==> src/rtl/eq4_bist.sv <==
// eq4_bist: walks all 256 {X,Y} operand pairs into an eq4 under test and counts Z mismatches; start-to-done takes 1 + 256*(SETTLE+1) cycles.
// start is ignored while busy. Optional first-fail capture of X/Y is enabled by macro EQ4_BIST_FIRST_FAIL_EN.
module eq4_bist #(
  parameter int unsigned SETTLE = 1
) (
  input  logic       clk,
  input  logic       rst_n,
  input  logic       start,
  output logic [3:0] X,
  output logic [3:0] Y,
  input  logic       Z,
  output logic       busy,
  output logic       done,
  output logic       pass,
  output logic [7:0] err_count,
  output logic [3:0] fail_x,
  output logic [3:0] fail_y
);

  typedef enum logic [1:0] {IDLE, DRIVE, SAMPLE, DONE} state_t;

  localparam logic [3:0] SETTLE_LAST = 4'(SETTLE - 1);

  state_t     state;
  logic [7:0] idx;
  logic [3:0] settle_cnt;
  logic       mismatch;
  logic [7:0] err_nxt;
  logic       launch;

  // X/Y come straight from the registered vector index, so they are glitch-free.
  assign {X, Y}   = idx;
  assign mismatch = (Z != (X == Y));
  assign err_nxt  = (mismatch && err_count != 8'hFF) ? err_count + 8'd1 : err_count;
  assign launch   = (state == IDLE || state == DONE) && start;

  always_ff @(posedge clk or negedge rst_n) begin
    if (!rst_n) begin
      state      <= IDLE;
      idx        <= 8'h00;
      settle_cnt <= 4'd0;
      busy       <= 1'b0;
      done       <= 1'b0;
      pass       <= 1'b0;
      err_count  <= 8'h00;
    end else begin
      case (state)
        IDLE, DONE: begin
          if (start) begin
            state      <= DRIVE;
            idx        <= 8'h00;
            settle_cnt <= 4'd0;
            busy       <= 1'b1;
            done       <= 1'b0;
            pass       <= 1'b0;
            err_count  <= 8'h00;
          end
        end
        DRIVE: begin
          if (settle_cnt == SETTLE_LAST) begin
            state      <= SAMPLE;
            settle_cnt <= 4'd0;
          end else begin
            settle_cnt <= settle_cnt + 4'd1;
          end
        end
        SAMPLE: begin
          err_count <= err_nxt;
          if (idx == 8'hFF) begin
            // idx stays at FF, which parks X/Y at 4'hF while done.
            state <= DONE;
            busy  <= 1'b0;
            done  <= 1'b1;
            pass  <= (err_nxt == 8'h00);
          end else begin
            idx   <= idx + 8'd1;
            state <= DRIVE;
          end
        end
        default: state <= IDLE;
      endcase
    end
  end

`ifdef EQ4_BIST_FIRST_FAIL_EN
  // err_count is still zero only up to the first mismatch of a pass.
  always_ff @(posedge clk or negedge rst_n) begin
    if (!rst_n) begin
      fail_x <= 4'h0;
      fail_y <= 4'h0;
    end else if (launch) begin
      fail_x <= 4'h0;
      fail_y <= 4'h0;
    end else if (state == SAMPLE && mismatch && err_count == 8'h00) begin
      fail_x <= X;
      fail_y <= Y;
    end
  end
`else
  assign fail_x = 4'h0;
  assign fail_y = 4'h0;
  logic unused_launch;
  assign unused_launch = launch;
`endif

endmodule

==> config.mk <==
export PLATFORM = asap7
export DESIGN_NAME = eq4_bist
export DESIGN_NICKNAME = d
export VERILOG_FILES = /design/src/rtl/eq4_bist.sv
export SDC_FILE = /design/constraint.sdc
export NUM_CORES = 1
export LEC_CHECK = 0
export ABC_AREA = 1
export BUFFER_PORTS_ARGS = -buffer_cell BUFx2_ASAP7_75t_R
export CORE_ASPECT_RATIO = 1.2
export CORE_MARGIN = 2
export CORE_UTILIZATION = 42
export CORNER = TC
export DETAILED_ROUTE_END_ITERATION = 12
export PLACE_DENSITY = 0.62
export SLEW_MARGIN = 40
export SYNTH_ARGS = -nofsm -noshare
export SYNTH_HDL_FRONTEND = slang
export SYNTH_SLANG_ARGS = --single-unit
==> constraint.sdc <==
# times in ps, capacitances in fF
create_clock -name clk -period 270 [get_ports clk]
set_input_delay 13.5 -clock clk [delete_from_list [all_inputs] [get_ports clk]]
set_output_delay 13.5 -clock clk [all_outputs]
set_load 3 [all_outputs]
==> metrics.txt, run 1 <==
# TYPE chip_impl_metric gauge
chip_impl_metric{name="gp_congestion",unit=""} 0.5305
chip_impl_metric{name="post_route_cells_drive_above_1_share",unit=""} 0.4021
chip_impl_metric{name="portBuffers",unit=""} 22
chip_impl_info{name="yosysTopAreaCell",value="DFFASRHQNx1_ASAP7_75t_R"} 1
chip_impl_metric{name="die_w",unit="µm"} 11.14
chip_impl_metric{name="clock_latency",unit="ps"} 52
chip_impl_info{name="dominant_combinational_cell_family_by_area_after_synthesis",value="simple AND/OR/NAND/NOR gates"} 1
chip_impl_metric{name="yosysUniqueCellTypes",unit=""} 28
chip_impl_metric{name="setup.reg_to_reg.worst_slack",unit="ps"} -18
chip_impl_info{name="rsz0062_at_grt",value="yes"} 1
chip_impl_metric{name="starting_density_of_the_core",unit=""} 0.4344
chip_impl_metric{name="cp_data_required_time",unit="ps"} 306
chip_impl_metric{name="globalRoute.totalOverflow",unit=""} 0
chip_impl_metric{name="drt.antenna.violating_nets",unit=""} 0
chip_impl_metric{name="synth-adder-area-share",unit=""} 0
chip_impl_metric{name="postLayoutSetupSlackWorst",unit="ps"} -18.41
chip_impl_metric{name="global_route.usage.total",unit=""} 0.04244
chip_impl_metric{name="slew_worst_pin",unit="ps"} 114.6
chip_impl_info{name="tritoncts",value="built"} 1
chip_impl_metric{name="cts-htree-levels",unit=""} 1
chip_impl_metric{name="die_area",unit="µm²"} 140.1
chip_impl_metric{name="synthesis.area",unit="µm²"} 25.72
chip_impl_metric{name="vias",unit=""} 1783
chip_impl_info{name="failed_checks",value="setup timing"} 1
chip_impl_metric{name="clk_transition_reported_paths",unit="ps"} 42
chip_impl_metric{name="power.total",unit="µW"} 522.3
chip_impl_info{name="end_kind",value="register"} 1
chip_impl_metric{name="finish.net_count",unit=""} 286
chip_impl_metric{name="final_max_slew_viol_count",unit=""} 0
chip_impl_metric{name="path_max_fanout",unit=""} 6
chip_impl_metric{name="gate_count_post_synth",unit=""} 194
chip_impl_metric{name="synth.avg_cell_area",unit="µm²"} 0.1326
chip_impl_metric{name="synth_compound_area_frac",unit=""} 0.1497
chip_impl_metric{name="hold_viol_final",unit=""} 0
chip_impl_metric{name="period_needed",unit="ps"} 288.4
chip_impl_metric{name="worst_r2r_path_depth",unit=""} 10
chip_impl_metric{name="wl",unit="µm"} 478
chip_impl_metric{name="ys_warn_count",unit=""} 1
chip_impl_metric{name="number_of_iterations_in_the_first_detailed_routing_pass",unit=""} 2
chip_impl_metric{name="vdd.ir_drop.worst",unit="mV"} 3.375
chip_impl_metric{name="dp_slack",unit="ps"} -22.45
chip_impl_metric{name="cp.arrival",unit="ps"} 324
chip_impl_metric{name="rows",unit=""} 31
chip_impl_info{name="yosys-top-cells-count",value="INVx1_ASAP7_75t_R, NOR2x1_ASAP7_75t_R, DFFASRHQNx1_ASAP7_75t_R"} 1
chip_impl_info{name="ys_top_cells_by_area",value="DFFASRHQNx1_ASAP7_75t_R, XOR2x2_ASAP7_75t_R, NOR2x1_ASAP7_75t_R"} 1
chip_impl_info{name="startpoint",value="idx[0]"} 1
chip_impl_metric{name="cts_buffers",unit=""} 3
chip_impl_metric{name="route.m4.wl",unit="µm"} 28
chip_impl_metric{name="synth_seq_cells",unit=""} 25
chip_impl_info{name="ys_dominant_reg_cell",value="DFFASRHQNx1_ASAP7_75t_R"} 1
chip_impl_metric{name="power.density",unit="mW/mm²"} 15400
chip_impl_metric{name="die_h",unit="µm"} 12.57
chip_impl_info{name="cts_root_buf",value="BUFx2_ASAP7_75t_R"} 1
chip_impl_info{name="worstSetupPathType",value="register to register"} 1
chip_impl_info{name="critical_path.reg2reg.endpoint",value="pass"} 1
chip_impl_metric{name="io_pins",unit=""} 31
chip_impl_info{name="reg2reg_from",value="idx[0]"} 1
chip_impl_metric{name="power_leakage",unit="µW"} 0.02777
chip_impl_metric{name="route.detailed.vias_per_inst",unit=""} 5.198
chip_impl_info{name="cp-start-kind",value="register"} 1
chip_impl_info{name="synth.most_common_cell",value="INVx1_ASAP7_75t_R"} 1
chip_impl_metric{name="max_slew_margin",unit=""} 0.6418
chip_impl_metric{name="synth.yosys.seq_area_share",unit=""} 0.3685
chip_impl_metric{name="via_count_of_the_first_global_routing_pass",unit=""} 1742
chip_impl_metric{name="detail_route.wl_per_cell",unit="µm"} 1.394
chip_impl_metric{name="post_synth_top_area_share",unit=""} 0.3685
chip_impl_metric{name="layout-area-overhead-vs-synth",unit="%"} 31.86
chip_impl_metric{name="placement_cell_area",unit="µm²"} 32.06
chip_impl_metric{name="numClockSinks",unit=""} 25
chip_impl_metric{name="grt_start_max_net_pins",unit=""} 26
chip_impl_metric{name="wl_m3",unit="µm"} 261
chip_impl_metric{name="setup_viol",unit=""} 15
chip_impl_info{name="outcome",value="finished with violations"} 1
chip_impl_metric{name="post_synth_and_or_nand_nor_area_fraction",unit=""} 0.2568
chip_impl_info{name="setup.worst_path.end",value="pass"} 1
chip_impl_metric{name="drc",unit=""} 0
chip_impl_metric{name="grt_first_pass_wirelength",unit="µm"} 786
chip_impl_metric{name="cap_viol_max_count",unit=""} 0
chip_impl_metric{name="m2_routed_length",unit="µm"} 175
chip_impl_metric{name="synthXorXnorAreaFrac",unit=""} 0.1259
chip_impl_metric{name="fin_skew",unit="ps"} 5.713
chip_impl_metric{name="final_min_period_over_clock_period",unit=""} 1.068
chip_impl_metric{name="hpwl_after_detailed_placement",unit="µm"} 374.8
chip_impl_metric{name="ys_async_sr_fraction",unit=""} 1.000
chip_impl_metric{name="core",unit="µm²"} 59.21
chip_impl_metric{name="max_clock_freq",unit="GHz"} 3.467
chip_impl_metric{name="design_area",unit="µm²"} 33.91
chip_impl_info{name="hold_class",value="input pin to async pin"} 1
chip_impl_metric{name="max-clock-path-buffers",unit=""} 2
chip_impl_metric{name="dr.first_iter.drc_count",unit=""} 36
chip_impl_metric{name="antenna_cells",unit=""} 0
-- cells by family (layout without fill, tap and decap cells) --
| kind of cell | Yosys count | in the layout |
|---|---|---|
| other cells | 2 | 33 |
| xor+xnor | 20 | 20 |
| buf+inv | 47 | 103 |
| compound gates | 33 | 33 |
| simple gates | 67 | 67 |
| flops | 25 | 25 |
-- power breakdown --
group,total [µW],internal (µW),switching [µW]
registers,116,100,15.4
clock network,61.3,27.1,34.2
logic,345,157,189
total,522,284,238
-- cell usage in the layout (no fill, tap or decap), types with 5 or more instances in the layout --
cell type / instances
BUFx3_ASAP7_75t_R: 37
INVx1_ASAP7_75t_R: 33
BUFx2_ASAP7_75t_R: 27
NOR2x1_ASAP7_75t_R: 26
DFFASRHQNx1_ASAP7_75t_R: 25
TIEHIx1_ASAP7_75t_R: 25
XOR2x2_ASAP7_75t_R: 16
NAND2x1_ASAP7_75t_R: 14
AO22x1_ASAP7_75t_R: 11
TIELOx1_ASAP7_75t_R: 8
NOR2x2_ASAP7_75t_R: 6
AND2x2_ASAP7_75t_R: 6
NAND2x2_ASAP7_75t_R: 5
OAI21x1_ASAP7_75t_R: 5
AO21x1_ASAP7_75t_R: 5
-- critical path, cell delays in order (launching register included) --
cell	delay, ps
DFFASRHQNx1_ASAP7_75t_R	82
XOR2x2_ASAP7_75t_R	42
NOR2x1_ASAP7_75t_R	12
NAND3x1_ASAP7_75t_R	20
AOI21x1_ASAP7_75t_R	24
BUFx3_ASAP7_75t_R	27
NOR2x1_ASAP7_75t_R	10
NOR2x1_ASAP7_75t_R	16
NOR2x1_ASAP7_75t_R	15
NAND2x1_ASAP7_75t_R	11
OAI21x1_ASAP7_75t_R	12
-- how the worst min path moves through the flow --
stage                from      endpoint  slack (ps)  depth (start not counted)
floorplan           rst_n          busy          -8                          0
global placement    rst_n  err_count[5]          36                          1
detailed placement  rst_n        idx[4]          36                          1
CTS                 rst_n  err_count[2]           5                          3
global route        rst_n  err_count[5]           4                          3
finish              rst_n  err_count[4]           1                          3
-- flip-flops by register name, summed over array words and instances, names as in the netlist --
register	flops
err_count	8
idx	8
settle_cnt	4
state	2
busy	1
done	1
pass	1
-- final cells by class --
class / instances / area (µm²)
inverters: 37 / 1.677
repair buffers: 62 / 5.132
tie cells: 33 / 1.443
well taps: 62 / 1.808
fillers: 350 / 25.30
clock buffers: 4 / 0.4228
multi-input cells: 120 / 13.95
flip-flops and latches: 25 / 9.477
-- metrics by stage --
step	setup TNS, ps	cells	util	hold slack (ps)
after detailed placement	-102.5	326	0.5415	36.18
after floorplan	-52.73	225	-	-7.663
after CTS	-103.1	341	0.5696	4.667
after global placement	-81.78	326	0.5415	35.98
after global routing	-252.0	343	0.5728	4.170
final	-95.56	343	0.5728	1.410
-- what timing repair did --
item                                    in CTS  in global routing
setup buffers                                9                  2
hold buffers                                 2                  0
endpoints found under the setup margin      10                 18
pin swaps                                   33                  6
gates resized for setup                      5                  1
hold endpoints to repair                    25                  0
gates cloned                                 0                  0
-- layer usage --
metal	share of wire	track usage	vias to the layer above
M4	0.059	0.01433	19
M5	0.027	0.01116	0
M1	-	-	729
M3	0.55	0.09398	61
M6	0	0	0
M7	0	0	-
M2	0.37	0.08421	974
Power figures use the tool's default switching activity.
==> inputs of run 2 (changes only) <==
ABC_AREA = default   (was 1)
==> metrics.txt, run 2 <==
# TYPE chip_impl_metric gauge
chip_impl_metric{name="finish.net_count",unit=""} 263
chip_impl_metric{name="period_needed",unit="ps"} 291.0
chip_impl_metric{name="layout.filler_cells",unit=""} 334
chip_impl_metric{name="vias",unit=""} 1800
chip_impl_metric{name="grt_start_max_net_pins",unit=""} 26
chip_impl_metric{name="power_leakage",unit="µW"} 0.02620
chip_impl_info{name="critical_path.reg2reg.endpoint",value="idx[2]"} 1
chip_impl_metric{name="max-clock-path-buffers",unit=""} 2
chip_impl_metric{name="power.total",unit="µW"} 494.2
chip_impl_metric{name="starting_density_of_the_core",unit=""} 0.4477
chip_impl_metric{name="worst_r2r_path_depth",unit=""} 7
chip_impl_metric{name="postLayoutSetupSlackWorst",unit="ps"} -21.04
chip_impl_metric{name="clock_latency",unit="ps"} 52
chip_impl_info{name="cp-start-kind",value="register"} 1
chip_impl_info{name="tritoncts",value="built"} 1
chip_impl_metric{name="cap_viol_max_count",unit=""} 0
chip_impl_info{name="end_kind",value="register"} 1
chip_impl_metric{name="power.density",unit="mW/mm²"} 15870
chip_impl_info{name="ys_dominant_reg_cell",value="DFFASRHQNx1_ASAP7_75t_R"} 1
chip_impl_metric{name="setup_tns",unit="ps"} -147.4
chip_impl_metric{name="layout-area-overhead-vs-synth",unit="%"} 30.56
chip_impl_metric{name="post_route_cells_drive_above_1_share",unit=""} 0.3837
chip_impl_metric{name="globalRoute.totalOverflow",unit=""} 0
chip_impl_metric{name="hold_viol_final",unit=""} 0
chip_impl_metric{name="core",unit="µm²"} 53.28
chip_impl_metric{name="final_min_period_over_clock_period",unit=""} 1.078
chip_impl_metric{name="clk_transition_reported_paths",unit="ps"} 47
chip_impl_metric{name="cp.arrival",unit="ps"} 332
chip_impl_metric{name="global_route.usage.total",unit=""} 0.04479
chip_impl_metric{name="antenna_cells",unit=""} 0
chip_impl_metric{name="numClockSinks",unit=""} 25
chip_impl_info{name="rsz0062_at_grt",value="yes"} 1
chip_impl_info{name="yosysTopAreaCell",value="DFFASRHQNx1_ASAP7_75t_R"} 1
chip_impl_metric{name="number_of_iterations_in_the_first_detailed_routing_pass",unit=""} 3
chip_impl_metric{name="dp_slack",unit="ps"} -25.70
chip_impl_info{name="mostFrequentLayoutCell",value="BUFx3_ASAP7_75t_R"} 1
chip_impl_metric{name="drt.antenna.violating_nets",unit=""} 0
chip_impl_metric{name="path_max_fanout",unit=""} 7
chip_impl_metric{name="hpwl_after_detailed_placement",unit="µm"} 375.5
chip_impl_metric{name="final_max_slew_viol_count",unit=""} 0
chip_impl_info{name="largest_registers",value="err_count: 8 flops, idx: 8 flops, settle_cnt: 4 flops"} 1
chip_impl_metric{name="setup.reg_to_reg.worst_slack",unit="ps"} -21
chip_impl_metric{name="die_h",unit="µm"} 12.26
chip_impl_metric{name="portBuffers",unit=""} 22
chip_impl_metric{name="synth_seq_cells",unit=""} 25
chip_impl_metric{name="synth.yosys.seq_area_share",unit=""} 0.3973
chip_impl_metric{name="fin_skew",unit="ps"} 6.416
chip_impl_metric{name="io_pins",unit=""} 31
chip_impl_metric{name="slew_worst_pin",unit="ps"} 113.3
chip_impl_metric{name="rows",unit=""} 29
chip_impl_metric{name="gp_congestion",unit=""} 0.5334
chip_impl_info{name="failed_checks",value="setup timing"} 1
chip_impl_metric{name="cp_data_required_time",unit="ps"} 311
chip_impl_metric{name="drc",unit=""} 0
chip_impl_metric{name="vdd.ir_drop.worst",unit="mV"} 2.896
chip_impl_metric{name="setup_viol",unit=""} 14
chip_impl_metric{name="synth.avg_cell_area",unit="µm²"} 0.1348
chip_impl_info{name="synth.most_common_cell",value="INVx1_ASAP7_75t_R"} 1
chip_impl_info{name="cts_root_buf",value="BUFx2_ASAP7_75t_R"} 1
chip_impl_metric{name="post_synth_top_area_share",unit=""} 0.3973
chip_impl_metric{name="route.detailed.vias_per_inst",unit=""} 5.696
chip_impl_metric{name="ys_async_sr_fraction",unit=""} 1.000
chip_impl_metric{name="max_slew_margin",unit=""} 0.6459
chip_impl_info{name="yosys-top-cells-count",value="INVx1_ASAP7_75t_R, DFFASRHQNx1_ASAP7_75t_R, OR3x1_ASAP7_75t_R"} 1
chip_impl_metric{name="cts-htree-levels",unit=""} 1
chip_impl_metric{name="grt_first_pass_wirelength",unit="µm"} 795
chip_impl_metric{name="ys_warn_count",unit=""} 1
chip_impl_metric{name="final_core_util",unit=""} 0.5846
chip_impl_metric{name="dr.first_iter.drc_count",unit=""} 13
chip_impl_info{name="final_cell_mix",value="BUFx3_ASAP7_75t_R, INVx1_ASAP7_75t_R, BUFx2_ASAP7_75t_R, DFFASRHQNx1_ASAP7_75t_R, TIEHIx1_ASAP7_75t_R"} 1
chip_impl_metric{name="worst_hold_slack",unit="ps"} 2.815
chip_impl_metric{name="detail_route.wl_per_cell",unit="µm"} 1.516
chip_impl_info{name="worstSetupPathType",value="register to register"} 1
chip_impl_info{name="reg2reg_from",value="idx[1]"} 1
chip_impl_metric{name="via_count_of_the_first_global_routing_pass",unit=""} 1636
chip_impl_info{name="hold_class",value="input pin to async pin"} 1
chip_impl_metric{name="yosysUniqueCellTypes",unit=""} 33
chip_impl_metric{name="die_w",unit="µm"} 10.88
chip_impl_metric{name="wl",unit="µm"} 479
chip_impl_metric{name="cts_buffers",unit=""} 3
chip_impl_metric{name="synthesis.area",unit="µm²"} 23.85
chip_impl_metric{name="max_clock_freq",unit="GHz"} 3.436
chip_impl_info{name="outcome",value="finished with violations"} 1
chip_impl_metric{name="die_area",unit="µm²"} 133.3
chip_impl_metric{name="gate_count_post_synth",unit=""} 177
chip_impl_info{name="ys_top_cells_by_area",value="DFFASRHQNx1_ASAP7_75t_R, INVx1_ASAP7_75t_R, OR3x1_ASAP7_75t_R"} 1
run 2: changes by cell type after synthesis, sizes merged, moves of 4 or more:
cell | before | now
AO32 | 2 | 9
XNOR2 | 4 | 8
OR2 | 0 | 4
OR4 | 0 | 4
OA21 | 2 | 9
NAND2 | 19 | 8
BUF | 10 | 14
XOR2 | 16 | 0
NOR2 | 32 | 7
OR3 | 2 | 15
INV | 37 | 28
AO22 | 13 | 0
run 2: layer usage:
layer	vias to the layer above	GRT usage	wire [µm]
M7	-	0	0
M6	0	0	0
M4	17	0.01270	35
M1	707	-	-
M2	1000	0.1019	192
M5	0	0.01170	13
M3	76	0.08995	238
run 2: worst max path at each step:
stage / start / end / slack [ps]
floorplan: err_count[2] / err_count[4] / -23
detailed placement: idx[1] / idx[2] / -26
global placement: idx[1] / idx[2] / -25
finish: idx[1] / idx[2] / -21
CTS: idx[1] / idx[2] / -21
global route: idx[1] / idx[2] / -33
run 2: repair_timing:
action,CTS,global route
endpoints found under the hold margin,25,0
gates cloned,1,0
pin swaps,9,10
setup buffers,4,2
resized for setup,1,0
endpoints found under the setup margin,17,18
hold buffers,2,0
run 2: worst max-delay path: stages (launching register included):
cell                     delay, ps
DFFASRHQNx1_ASAP7_75t_R         72
BUFx3_ASAP7_75t_R               25
OR4x1_ASAP7_75t_R               44
OR5x1_ASAP7_75t_R               49
NAND2x1_ASAP7_75t_R             20
AND2x4_ASAP7_75t_R              28
AO21x1_ASAP7_75t_R              18
AO32x1_ASAP7_75t_R              24
run 2: cells by family (layout without fill, tap and decap cells):
| logic type | count (synthesis) | after routing | share of synthesized area |
|---|---|---|---|
| buf+inv | 42 | 91 | 0.1039 |
| xor+xnor | 8 | 9 | 0.05746 |
| simple gates | 57 | 57 | 0.2378 |
| other cells | 2 | 33 | 0.003667 |
| fa+ha+maj | 2 | 2 | 0.01100 |
| flops | 25 | 25 | 0.3973 |
| compound gates | 41 | 41 | 0.1889 |
run 2: power breakdown:
group	leakage (µW)	switching (µW)	internal (µW)
Sequential	0.00373	18.5	96.3
Clock	0.000512	34.4	27.1
Combinational	0.0220	165	153
Total	0.0262	218	277
run 2: metrics by stage:
step           area (µm²)  std cells
6_report            31.14        316
5_1_grt             31.14        316
4_1_cts             30.91        314
3_5_place_dp        29.80        303
3_3_place_gp        29.80        303
2_1_floorplan       25.22        208
run 2: cell type report:
cell class / count / area, µm² / share of cell area
Clock buffer: 4 / 0.4228 / 0.01358
Inverter: 28 / 1.239 / 0.03979
Multi-Input combinational cell: 109 / 12.00 / 0.3853
Sequential cell: 25 / 9.477 / 0.3043
Tap cell: 58 / 1.691 / 0.05431
Tie cell: 33 / 1.443 / 0.04635
Timing Repair Buffer: 59 / 4.870 / 0.1564
